$ cat src/rtl/mult_div_unit.sv
// rtl/mult_div_unit.sv - iterative signed/unsigned multiply and restoring divide unit
// Define MULT_DIV_ZERO_TRAP_EN to short-circuit divide-by-zero straight from PREP to DONE.
module mult_div_unit #(
  parameter int WIDTH = 32,
  parameter int CNT_W = $clog2(WIDTH) + 1
) (
  input  logic             Clk,
  input  logic             reset,
  input  logic             start,
  input  logic [1:0]       op,
  input  logic [WIDTH-1:0] a,
  input  logic [WIDTH-1:0] b,
  output logic             busy,
  output logic             done,
  output logic [WIDTH-1:0] hi,
  output logic [WIDTH-1:0] lo,
  output logic             div_by_zero
);

  typedef enum logic [2:0] {IDLE, PREP, CALC, FIX, DONE} state_t;

  state_t               state, state_n;
  logic [1:0]           op_r;
  logic [WIDTH-1:0]     a_reg, b_reg;
  logic                 neg_a, neg_b, b_zero;
  logic [CNT_W-1:0]     cnt;
  logic [2*WIDTH-1:0]   acc;

  logic                 signed_op;
  logic [WIDTH-1:0]     mag_a, mag_b, addend, sub;
  logic [WIDTH:0]       sum, shifted;
  logic                 ge, neg_res;
  logic [2*WIDTH-1:0]   prod_fix;
  logic [WIDTH-1:0]     quo_fix, rem_fix;

  assign busy = (state != IDLE);
  assign done = (state == DONE);

  always_ff @(posedge Clk) begin
    if (!reset) state <= IDLE;
    else        state <= state_n;
  end

  always_comb begin
    state_n = state;
    case (state)
      IDLE: if (start) state_n = PREP;
`ifdef MULT_DIV_ZERO_TRAP_EN
      PREP: state_n = (op_r[1] && b_reg == '0) ? DONE : CALC;
`else
      PREP: state_n = CALC;
`endif
      CALC: if (cnt == CNT_W'(1)) state_n = FIX;
      FIX:  state_n = DONE;
      DONE: state_n = IDLE;
      default: state_n = IDLE;
    endcase
  end

  // op[0]=0 selects the signed variant of both multiply and divide
  assign signed_op = ~op_r[0];
  assign mag_a     = (signed_op && a_reg[WIDTH-1]) ? -a_reg : a_reg;
  assign mag_b     = (signed_op && b_reg[WIDTH-1]) ? -b_reg : b_reg;

  // multiply: acc = {partial upper, remaining multiplier bits}, shifted right each step
  assign addend = acc[0] ? b_reg : '0;
  assign sum    = {1'b0, acc[2*WIDTH-1:WIDTH]} + {1'b0, addend};

  // divide: acc = {remainder, dividend bits becoming quotient}, shifted left each step
  assign shifted = {acc[2*WIDTH-1:WIDTH], acc[WIDTH-1]};
  assign ge      = (shifted >= {1'b0, b_reg});
  assign sub     = shifted[WIDTH-1:0] - b_reg;

  assign neg_res  = neg_a ^ neg_b;
  assign prod_fix = neg_res ? -acc : acc;
  assign quo_fix  = neg_res ? -acc[WIDTH-1:0] : acc[WIDTH-1:0];
  assign rem_fix  = neg_a ? -acc[2*WIDTH-1:WIDTH] : acc[2*WIDTH-1:WIDTH];

  always_ff @(posedge Clk) begin
    if (!reset) begin
      op_r        <= '0;
      a_reg       <= '0;
      b_reg       <= '0;
      neg_a       <= 1'b0;
      neg_b       <= 1'b0;
      b_zero      <= 1'b0;
      cnt         <= '0;
      acc         <= '0;
      hi          <= '0;
      lo          <= '0;
      div_by_zero <= 1'b0;
    end else begin
      case (state)
        IDLE: if (start) begin
          a_reg <= a;
          b_reg <= b;
          op_r  <= op;
        end
        PREP: begin
          b_reg  <= mag_b;
          neg_a  <= signed_op & a_reg[WIDTH-1];
          neg_b  <= signed_op & b_reg[WIDTH-1];
          b_zero <= (b_reg == '0);
          acc    <= {{WIDTH{1'b0}}, mag_a};
          cnt    <= CNT_W'(WIDTH);
`ifdef MULT_DIV_ZERO_TRAP_EN
          if (op_r[1] && b_reg == '0) div_by_zero <= 1'b1;
`endif
        end
        CALC: begin
          cnt <= cnt - CNT_W'(1);
          if (op_r[1])
            acc <= ge ? {sub, acc[WIDTH-2:0], 1'b1}
                      : {shifted[WIDTH-1:0], acc[WIDTH-2:0], 1'b0};
          else
            acc <= {sum, acc[WIDTH-1:1]};
        end
        FIX: begin
          if (op_r[1]) begin
            hi <= rem_fix;
            lo <= quo_fix;
          end else if (signed_op) begin
            {hi, lo} <= prod_fix;
          end else begin
            {hi, lo} <= acc;
          end
          div_by_zero <= op_r[1] & b_zero;
        end
        default: ;
      endcase
    end
  end

endmodule

$ cat config.mk
export PLATFORM = asap7
export DESIGN_NAME = mult_div_unit
export DESIGN_NICKNAME = d
export VERILOG_FILES = /design/src/rtl/mult_div_unit.sv
export SDC_FILE = /design/constraint.sdc
export NUM_CORES = 1
export LEC_CHECK = 0
export ABC_AREA = 1
export BUFFER_PORTS_ARGS = -buffer_cell BUFx4_ASAP7_75t_R
export CAP_MARGIN = 40
export CORE_ASPECT_RATIO = 1.5
export CORE_MARGIN = 1
export CORE_UTILIZATION = 40
export CORNER = TC
export DETAILED_ROUTE_END_ITERATION = 8
export PLACE_DENSITY = 0.64
export SYNTH_ARGS = -nofsm -noshare
export SYNTH_HDL_FRONTEND = slang
export SYNTH_SLANG_ARGS = --single-unit
$ cat constraint.sdc
# times in ps, capacitances in fF
create_clock -name Clk -period 610 [get_ports Clk]
set_clock_uncertainty 15 [all_clocks]
set_input_delay 91.5 -clock Clk [delete_from_list [all_inputs] [get_ports Clk]]
set_output_delay 91.5 -clock Clk [all_outputs]
set_load 3 [all_outputs]
==> impl_metrics.tcl, run 1 <==
set metrics [dict create \
    postLayoutSetupSlackWorst_ps 123 \
    die_area_sq_um 859 \
    finalHoldViolCount 0 \
    grt_overflow 0 \
    nets 2786 \
    p_per_area_nw_per_um2 6340 \
    core_area_sq_um 737 \
    initial_core_util_pct 40.3 \
    cp_cell_sequence "XNOR2x1 > NAND2x1 > NOR2x1 > NAND2x1 > OR2x2 > AOI21x1 > OAI21x1 > NAND2x2 > BUFx6f > NAND2x1 > AOI21x1 > OAI21x1 > AOI21x1" \
    via_per_inst 7.78 \
    cts_buffers 14 \
    antenna_left 0 \
    slowest_stage "DFFHQNx1" \
    max-clock-path-buffers 3 \
    path_buf_inv 1 \
    use_m2_pct 20.3 \
    crit_path_max_fanout 25 \
    cap_viol_max_count 0 \
    cts.sinks 207 \
    min_path_cells 3 \
    grt_pass1_vias 21500 \
    cts_setup_buffers 0 \
    largest-register "acc" \
    io_buffers 135 \
    via_count 23100 \
    wire_per_inst_um 2.79 \
    period_share_pct 79.8 \
    drt_iter0_drc 328 \
    slew_headroom_pct 29.2 \
    drv_slew 0 \
    hold_buffers 0 \
    p_leak_nw 307 \
    clk_pin_slew_ps 18 \
    gp_congestion 0.643 \
    min_period_ps 487 \
    dp.cells 2945 \
    track_usage_pct 11.4 \
    firstDrtPassIters 4 \
    worst_pin_slew_ps 227 \
    synth_cells 2698 \
    largest_reg_flops 64 \
    cp-start-kind "flip-flop" \
    syn_avg_cell_area_sq_um 0.110 \
    cp_top_family "simple AND/OR/NAND/NOR gates" \
    cts-root-buf "BUFx8" \
    hold_class "input pin to flip-flop" \
    post-route-drc-count 0 \
    fin_cells 2969 \
    grt_busiest_layer "M3" \
    syn2layout_area_growth_pct 5.88 \
    yosysWarnings 1 \
    grt_max_degree 75 \
    cts_tree "built" \
    num_rows 123 \
    ys_seq_elements 207 \
    clock_latency_ps 86 \
    arrival_ps 545 \
    die_x_um 24.3 \
    hold_slack_ps 28.4 \
    synth_fp_nets 2769 \
    antenna_cells 0 \
    worstPathRequired_ps 668 \
    yosysSeqAreaShare_pct 20.3 \
    die_h_um 35.4 \
    ir_drop_mv 4.04 \
    yosysUniqueCellTypes 42 \
    status "finished, final reports clean" \
    fin_setup_tns_ps 0 \
    drive_above_1_share_pct 26.6 \
    routed_wl_um 8280 \
    end_kind "flip-flop" \
    rsz0062_at_grt "false" \
    post_cts_resized 0 \
    ios 136 \
    max_stage_delay_ps 91 \
    grt_pass1_wl_um 12200 \
    place_ws_ps 138 \
    reg2regPathDepth 13 \
    setup_viol 0 \
    use_m3_pct 28.7 \
    max_freq_mhz 2050 \
    crit_type "flip-flop to flip-flop" \
    htreeDepth 1 \
    dpl.hpwl_um 6760 \
    syn-cell-area_sq_um 297 \
    crit_cells 13 \
    grt_use_m4_pct 1.22 \
]
==> cells in the final DEF (no fill, tap or decap), types with 4 or more instances in the layout <==
cell / n
OR2x2: 15
XOR2x2: 93
OAI22x1: 4
NOR2x1: 217
INVx2: 7
AOI211x1: 6
NAND2x1: 319
BUFx6f: 8
AOI221x1: 21
DFFHQNx1: 206
OA211x2: 72
BUFx16f: 12
XNOR2x2: 37
AND4x1: 27
INVx1: 341
AOI21x1: 255
NAND2x2: 16
NOR2x2: 9
AO21x1: 217
OA21x2: 156
AND3x1: 89
OAI21x1: 170
XNOR2x1: 7
NAND3x1: 24
NOR3x1: 6
BUFx3: 21
BUFx4: 135
AND2x2: 119
AND5x1: 5
OR4x1: 7
OR3x1: 71
==> report_power, final <==
group	switching, W	internal, W	total, W
clock network	0.000159	0.000186	0.000346
logic	0.000615	0.000448	0.00106
registers	0.0000935	0.000495	0.000589
==> final timing paths <==
check,from,to,slack (ps)
setup / recovery,acc[43]$_SDFFE_PN0P_,acc[48]$_SDFFE_PN0P_,123
hold / removal,b[7],b_reg[7]$_SDFFE_PN0P_,28
setup reg to reg,acc[43]$_SDFFE_PN0P_,acc[48]$_SDFFE_PN0P_,123
hold reg to reg,lo[26]$_SDFFE_PN0P_,lo[26]$_SDFFE_PN0P_,45
==> cell type report <==
| cell class | count | area, sq um |
|---|---|---|
| Clock buffer | 20 | 5.32 |
| Clock inverter | 4 | 0.598 |
| Fill cell | 3802 | 422 |
| Inverter | 351 | 15.6 |
| Multi-Input combinational cell | 1975 | 208 |
| Sequential cell | 207 | 60.4 |
| Tap cell | 246 | 7.17 |
| Timing Repair Buffer | 166 | 17.7 |
==> logic make-up (layout without fill, tap and decap cells) <==
| family | count (synthesis) | in the layout | share of synthesized area, % |
|---|---|---|---|
| simple gates | 927 | 927 | 28.8 |
| compound gates | 906 | 906 | 33.5 |
| buf+inv | 516 | 541 | 9.70 |
| flops | 207 | 207 | 20.3 |
| xor+xnor | 137 | 137 | 7.42 |
| fa+ha+maj | 5 | 5 | 0.270 |
==> tightest hold or removal path, stage by stage <==
cell and delay (ps):
BUFx4 22, AOI21x1 12, AOI221x1 14
==> stage by stage <==
step	instance area [sq um]	power, W	util [%]
6_report	315	0.00200	42.7
3_5_place_dp	309	0.00166	41.9
2_1_floorplan	297	0.00151	-
3_3_place_gp	308	0.00165	41.8
4_1_cts	315	0.00199	42.7
5_1_grt	315	0.00206	42.7
==> layer usage <==
layer	wire, um	part of all wire, %	vias to the layer above
M6	0	0	0
M1	-	-	8916
M4	472	5.7	231
M3	4910	59	1120
M2	2490	30	12800
M7	0	0	-
M5	411	5.0	0
==> Yosys cell counts <==
| library cell | instances | area [sq um] |
|---|---|---|
| OR3x1 | 71 | 6.21 |
| NAND3x1 | 24 | 3.85 |
| AOI221x1 | 21 | 4.29 |
| NOR2x2 | 9 | 1.31 |
| BUFx4f | 1 | 0.117 |
| AND4x1 | 27 | 2.76 |
| BUFx4 | 2 | 0.204 |
| AO221x1 | 2 | 0.292 |
| NAND2x1 | 319 | 27.9 |
| AO31x2 | 1 | 0.233 |
| NOR3x1 | 6 | 0.962 |
| AND2x4 | 1 | 0.146 |
| OR4x1 | 7 | 0.714 |
| BUFx2 | 120 | 8.75 |
| OA211x2 | 72 | 8.40 |
| XNOR2x1 | 7 | 1.22 |
| AOI22x1 | 2 | 0.292 |
| NAND3x2 | 1 | 0.292 |
| BUFx5 | 2 | 0.233 |
| DFFHQNx1 | 207 | 60.4 |
| OA21x2 | 156 | 15.9 |
| INVx4 | 1 | 0.0875 |
| FAx1 | 2 | 0.408 |
| INVx1 | 345 | 15.1 |
| AOI21x1 | 255 | 29.7 |
| AND2x2 | 119 | 10.4 |
| MAJx2 | 3 | 0.394 |
| AND5x1 | 5 | 0.583 |
| OAI22x1 | 4 | 0.583 |
| AOI211x1 | 6 | 1.05 |
| BUFx6f | 10 | 1.46 |
| AO21x1 | 217 | 19.0 |
| AND3x2 | 1 | 0.102 |
| INVx2 | 5 | 0.292 |
| OR2x2 | 15 | 1.31 |
| XNOR2x2 | 37 | 5.93 |
| NAND2x2 | 16 | 2.33 |
| AND3x1 | 89 | 7.79 |
| OAI21x1 | 170 | 19.8 |
| NOR2x1 | 217 | 19.0 |
| BUFx3 | 30 | 2.62 |
| XOR2x2 | 93 | 14.9 |
Note: power is estimated with default switching activity, not from simulation.
==> run 2: changes to the inputs <==
--- a/config.mk
+++ b/config.mk
@@ -13,7 +13,7 @@
 export CORE_UTILIZATION = 40
 export CORNER = TC
 export DETAILED_ROUTE_END_ITERATION = 8
-export PLACE_DENSITY = 0.64
+export PLACE_DENSITY = 0.67
 export SYNTH_ARGS = -nofsm -noshare
 export SYNTH_HDL_FRONTEND = slang
 export SYNTH_SLANG_ARGS = --single-unit
==> constraint.sdc (replaced) <==
# times in ps, capacitances in fF
create_clock -name Clk -period 400 [get_ports Clk]
set_clock_uncertainty 15 [all_clocks]
set_input_delay 60 -clock Clk [delete_from_list [all_inputs] [get_ports Clk]]
set_output_delay 60 -clock Clk [all_outputs]
set_load 3 [all_outputs]
==> run 2 against run 1 <==
  * The flow now finishes with violations (negative setup slack)
  * Die area did not move
  * Register-to-register slack got worse by 140 ps
  * First-iteration DRC count fell by 5.5%
  * Cell area rose by 15%
  * Routed wire length rose by 10%
  * Maximum frequency rose by 18%
  * Sequential power rose by 46%
  * Setup slack got worse by 140 ps
  * Largest power group unchanged
==> impl_metrics.tcl, run 2 (synthesis gave the netlist of run 1 again) <==
set metrics [dict create \
    cts_buffers 14 \
    cts_tree "built" \
    crit_type "flip-flop to flip-flop" \
    nFillCells 3760 \
    slew_headroom_pct 21.9 \
    gp_congestion 0.657 \
    antenna_cells 0 \
    crit_path_max_fanout 7 \
    setup_viol 24 \
    final_common_cell "BUFx3" \
    initial_core_util_pct 40.3 \
    crit_top_cell "AOI21x1" \
    grt_overflow 0 \
    syn2layout_area_growth_pct 21.3 \
    cts.sinks 207 \
    drt_iter0_drc 310 \
    clock_latency_ps 87 \
    max-clock-path-buffers 3 \
    cp_top_family "compound AO/OA/AOI/OAI gates" \
    core_area_sq_um 737 \
    slowest_stage "DFFHQNx2" \
    clk_pin_slew_ps 20 \
    cts-root-buf "BUFx8" \
    ios 136 \
    max_freq_mhz 2430 \
    hold_class "input pin to flip-flop" \
    io_buffers 135 \
    cap_viol_max_count 0 \
    grt_max_degree 78 \
    postLayoutSetupSlackWorst_ps -12.1 \
    cp_cell_sequence "BUFx6f > INVx6 > BUFx12f > AO21x1 > NAND2x1 > NOR2x1 > BUFx6f > NAND2x2 > NOR2x1 > OAI21x1 > AOI21x1 > OR3x1 > AOI21x1 > OAI21x1 > AOI21x1" \
    grt_pass1_wl_um 13400 \
    status "finished, violations left" \
    max_stage_delay_ps 65 \
    arrival_ps 461 \
    min_period_ps 412 \
    largest_reg_flops 64 \
    violations "negative setup slack" \
    antenna_left 0 \
    fin_setup_tns_ps -123 \
    grt_pass1_vias 24400 \
    wire_per_inst_um 2.65 \
    track_usage_pct 12.6 \
    ir_drop_mv 3.92 \
    finalHoldViolCount 0 \
    drv_slew 0 \
    firstDrtPassIters 4 \
    die_x_um 24.3 \
    routed_wl_um 9120 \
    worst_pin_slew_ps 250 \
    rsz0062_at_grt "true" \
    p_leak_nw 394 \
    final_cell_mix "BUFx3 (397), INVx1 (330), NAND2x1 (300)" \
    period_share_pct 103 \
    die_h_um 35.4 \
    drive_above_1_share_pct 39.0 \
    via_count 25200 \
    via_per_inst 7.34 \
    finish.utilization_pct 48.9 \
    largest-register "acc" \
    die_area_sq_um 859 \
    htreeDepth 1 \
    dpl.hpwl_um 7450 \
    end_kind "flip-flop" \
    cp-start-kind "flip-flop" \
    nets 3254 \
    post-route-drc-count 0 \
    path_buf_inv 4 \
    p_per_area_nw_per_um2 9420 \
    num_rows 123 \
    worstPathRequired_ps 449 \
]
## run 2: cell type report
type / instances / area (sq um) / share of cell area, %
clock buffer: 19 / 5.53 / 1.53
clock inverter: 5 / 0.671 / 0.186
inverter: 351 / 15.9 / 4.40
multi-input combinational: 1976 / 211 / 58.4
sequential: 207 / 60.4 / 16.8
tap: 246 / 7.17 / 1.99
timing repair buffer: 631 / 60.2 / 16.7
timing repair inverter: 2 / 0.262 / 0.0728
## run 2: path summary, 6_finish.rpt
check        cells after the start                start                     end  slack, ps
min reg2reg                      1  lo[26]$_SDFFE_PN0P_     lo[26]$_SDFFE_PN0P_         45
max reg2reg                     15  acc[0]$_SDFFE_PN0P_    acc[54]$_SDFFE_PN0P_        -12
max                             15  acc[0]$_SDFFE_PN0P_    acc[54]$_SDFFE_PN0P_        -12
min                              4                b[28]  b_reg[28]$_SDFFE_PN0P_          3
## run 2: metrics by stage
stage                     cells  instance area, sq um  worst slack (ps)  hold slack [ps]  power (W)
final                      3437                   361             -12.1             3.32    0.00340
after global routing       3437                   361             -19.7             3.41    0.00349
after CTS                  3404                   356             -3.82            0.118    0.00335
after detailed placement   3300                   341             -14.7             45.0    0.00275
after global placement     3300                   341             -10.6             44.4    0.00274
after floorplan            2698                   298              2.34             41.5    0.00231
## run 2: worst min-delay path, delay by kind of cell
family          cells  cell delay [ps]
compound gates      3               37
buf+inv             1               22
## run 2: power breakdown
group / switching [W] / internal (W)
sequential: 0.000106 / 0.000755
combinational: 0.00106 / 0.000922
clock: 0.000249 / 0.000301
## run 2: metal layers
| metal | track usage [%] | routed length, um |
|---|---|---|
| M2 | 20.8 | 2520 |
| M6 | 0.0438 | 2 |
| M5 | 5.99 | 720 |
| M3 | 31.0 | 5250 |
| M4 | 1.38 | 553 |
| M7 | 1.15 | 75 |
## run 2: repair_timing
item | 4_1_cts | 5_1_grt
hold buffers | 45 | 0
setup buffers | 28 | 31
cloned | 7 | 2
resized for setup | 51 | 45
pin swaps | 59 | 68
endpoints found under the setup margin | 29 | 42
hold endpoints to repair | 45 | 0
==> run 3: changes to the inputs <==
--- a/config.mk
+++ b/config.mk
@@ -14,6 +14,7 @@
 export CORNER = TC
 export DETAILED_ROUTE_END_ITERATION = 8
 export PLACE_DENSITY = 0.67
+export SKIP_CTS_REPAIR_TIMING = 1
 export SYNTH_ARGS = -nofsm -noshare
 export SYNTH_HDL_FRONTEND = slang
 export SYNTH_SLANG_ARGS = --single-unit
==> constraint.sdc (replaced) <==
# times in ps, capacitances in fF
create_clock -name Clk -period 400 [get_ports Clk]
set_clock_uncertainty 15 [all_clocks]
set_input_delay 60 -clock Clk [delete_from_list [all_inputs] [get_ports Clk]]
set_output_delay 60 -clock Clk [all_outputs]
set_load 0.5 [all_outputs]
==> run 3 against run 2 <==
  * Critical endpoint unchanged
  * Routed wire length fell by 1.2%
  * Highest routed layer unchanged
  * Largest cell class unchanged
  * Register-to-register slack worse by 3 ps
  * Sequential power about the same
  * Via count up 0.63%
  * The flow still finishes with violations (negative setup slack)
==> impl_metrics.tcl, run 3 (synthesis gave the netlist of run 1 again) <==
set metrics [dict create \
    syn2layout_area_growth_pct 20.0 \
    cts.sinks 207 \
    num_rows 123 \
    crit_path_max_fanout 30 \
    drive_above_1_share_pct 37.9 \
    gp_congestion 0.657 \
    hold_path_startpoint "b[28]" \
    regArea_sq_um 60.4 \
    cts_tree "built" \
    finish.utilization_pct 48.4 \
    cts_buffers 14 \
    cts-root-buf "BUFx8" \
    max_freq_mhz 2410 \
    multiInputGateArea_sq_um 209 \
    wire_per_inst_um 2.63 \
    post-route-drc-count 0 \
    drt_iter0_drc 355 \
    grt_pass1_wl_um 13200 \
    reg2regPathDepth 13 \
    rrSetupSlack_ps -15 \
    p_leak_nw 386 \
    finalHoldViolCount 0 \
    fin_setup_tns_ps -84.4 \
    clk_pin_slew_ps 20 \
    ios 136 \
    core_area_sq_um 737 \
    clock_latency_ps 86 \
    slowest_stage "DFFHQNx1" \
    antenna_cells 0 \
    max_stage_delay_ps 64 \
    p_per_area_nw_per_um2 9390 \
    hold_end "b_reg[28]$_SDFFE_PN0P_" \
    min_path_cells 4 \
    die_h_um 35.4 \
    min_period_ps 415 \
    track_usage_pct 12.3 \
    ir_drop_mv 3.86 \
    worst_pin_slew_ps 250 \
    worstPathRequired_ps 450 \
    end_kind "flip-flop" \
    htreeDepth 1 \
    die_area_sq_um 859 \
    setup_viol 20 \
    crit_type "flip-flop to flip-flop" \
    rr_startpoint "acc[0]$_SDFFE_PN0P_" \
    grt_pass1_vias 23800 \
    via_count 25400 \
    drv_slew 0 \
    initial_core_util_pct 40.3 \
    final_cell_mix "BUFx3 (391), INVx1 (333), NAND2x1 (309)" \
    slew_headroom_pct 21.8 \
    die_x_um 24.3 \
    routed_wl_um 9000 \
    place_ws_ps -14.7 \
    crit_top_cell "AOI21x1" \
    nFillCells 3764 \
    arrival_ps 464 \
    postLayoutSetupSlackWorst_ps -14.6 \
    io_buffers 135 \
    cp-start-kind "flip-flop" \
    hold_class "input pin to flip-flop" \
    period_share_pct 104 \
    grt_overflow 0 \
    cp_cell_sequence "BUFx10 > BUFx3 > OR3x1 > NAND2x1 > NOR2x1 > NAND2x1 > NOR2x1 > OAI21x1 > AOI21x1 > OR3x1 > AOI21x1 > OAI21x1 > AOI21x1" \
    violations "negative setup slack" \
    r2r_end "acc[54]$_SDFFE_PN0P_" \
    status "finished, violations left" \
    via_per_inst 7.42 \
    antenna_left 0 \
    largest_reg_flops 64 \
    cap_viol_max_count 0 \
    largest-register "acc" \
    max-clock-path-buffers 3 \
    hold_slack_ps 3.69 \
    final_common_cell "BUFx3" \
    grt_max_degree 78 \
    rsz0062_at_grt "true" \
    nets 3236 \
    dpl.hpwl_um 7450 \
    firstDrtPassIters 4 \
]
[run 3: power breakdown]
group	switching, W	internal [W]	total [W]	leakage (nW)
registers	0.000106	0.000754	0.000860	46.2
logic	0.00104	0.000905	0.00194	330
clock network	0.000250	0.000301	0.000551	9.20
[run 3: per-layer routing]
layer	routed length [um]	up-vias	global-route usage (%)	share of wire [%]
M3	5260	1322	30.8	58
M7	39	-	0.461	0.43
M5	699	10	5.96	7.8
M4	501	383	1.31	5.6
M6	1	8	0	0.011
M2	2510	13800	20.2	28
M1	-	9819	-	-
[run 3: through the flow]
| stage | power, W | cells | area, sq um |
|---|---|---|---|
| floorplan | 0.00230 | 2698 | 298 |
| global placement | 0.00272 | 3300 | 341 |
| detailed placement | 0.00274 | 3300 | 341 |
| CTS | 0.00327 | 3324 | 347 |
| global route | 0.00344 | 3419 | 357 |
| finish | 0.00335 | 3419 | 357 |
[run 3: worst max-delay path by stage]
stage,start,slack [ps],to
floorplan,acc[0]$_SDFFE_PN0P_,2,acc[59]$_SDFFE_PN0P_
global placement,b_reg[5]$_SDFFE_PN0P_,-11,acc[60]$_SDFFE_PN0P_
detailed placement,acc[0]$_SDFFE_PN0P_,-15,acc[59]$_SDFFE_PN0P_
CTS,acc[0]$_SDFFE_PN0P_,-18,acc[54]$_SDFFE_PN0P_
global route,acc[0]$_SDFFE_PN0P_,-23,acc[54]$_SDFFE_PN0P_
finish,acc[0]$_SDFFE_PN0P_,-15,acc[54]$_SDFFE_PN0P_
[run 3: layout make-up]
class                      instances  share of cell area (%)
multi-input combinational       1976                    58.7
clock buffer                      19                    1.55
inverter                         351                    4.42
tap                              246                    2.01
sequential                       207                    16.9
timing repair buffer             614                    16.2
timing repair inverter             1                  0.0286
clock inverter                     5                   0.188
[run 3: worst max-delay path, delay by kind of cell, from the launching register on]
| kind | cells | cell delay (ps) |
|---|---|---|
| flip-flops | 1 | 64 |
| AND/OR/NAND/NOR | 6 | 150 |
| AO/OA/AOI/OAI | 5 | 95 |
| buffers and inverters | 2 | 65 |
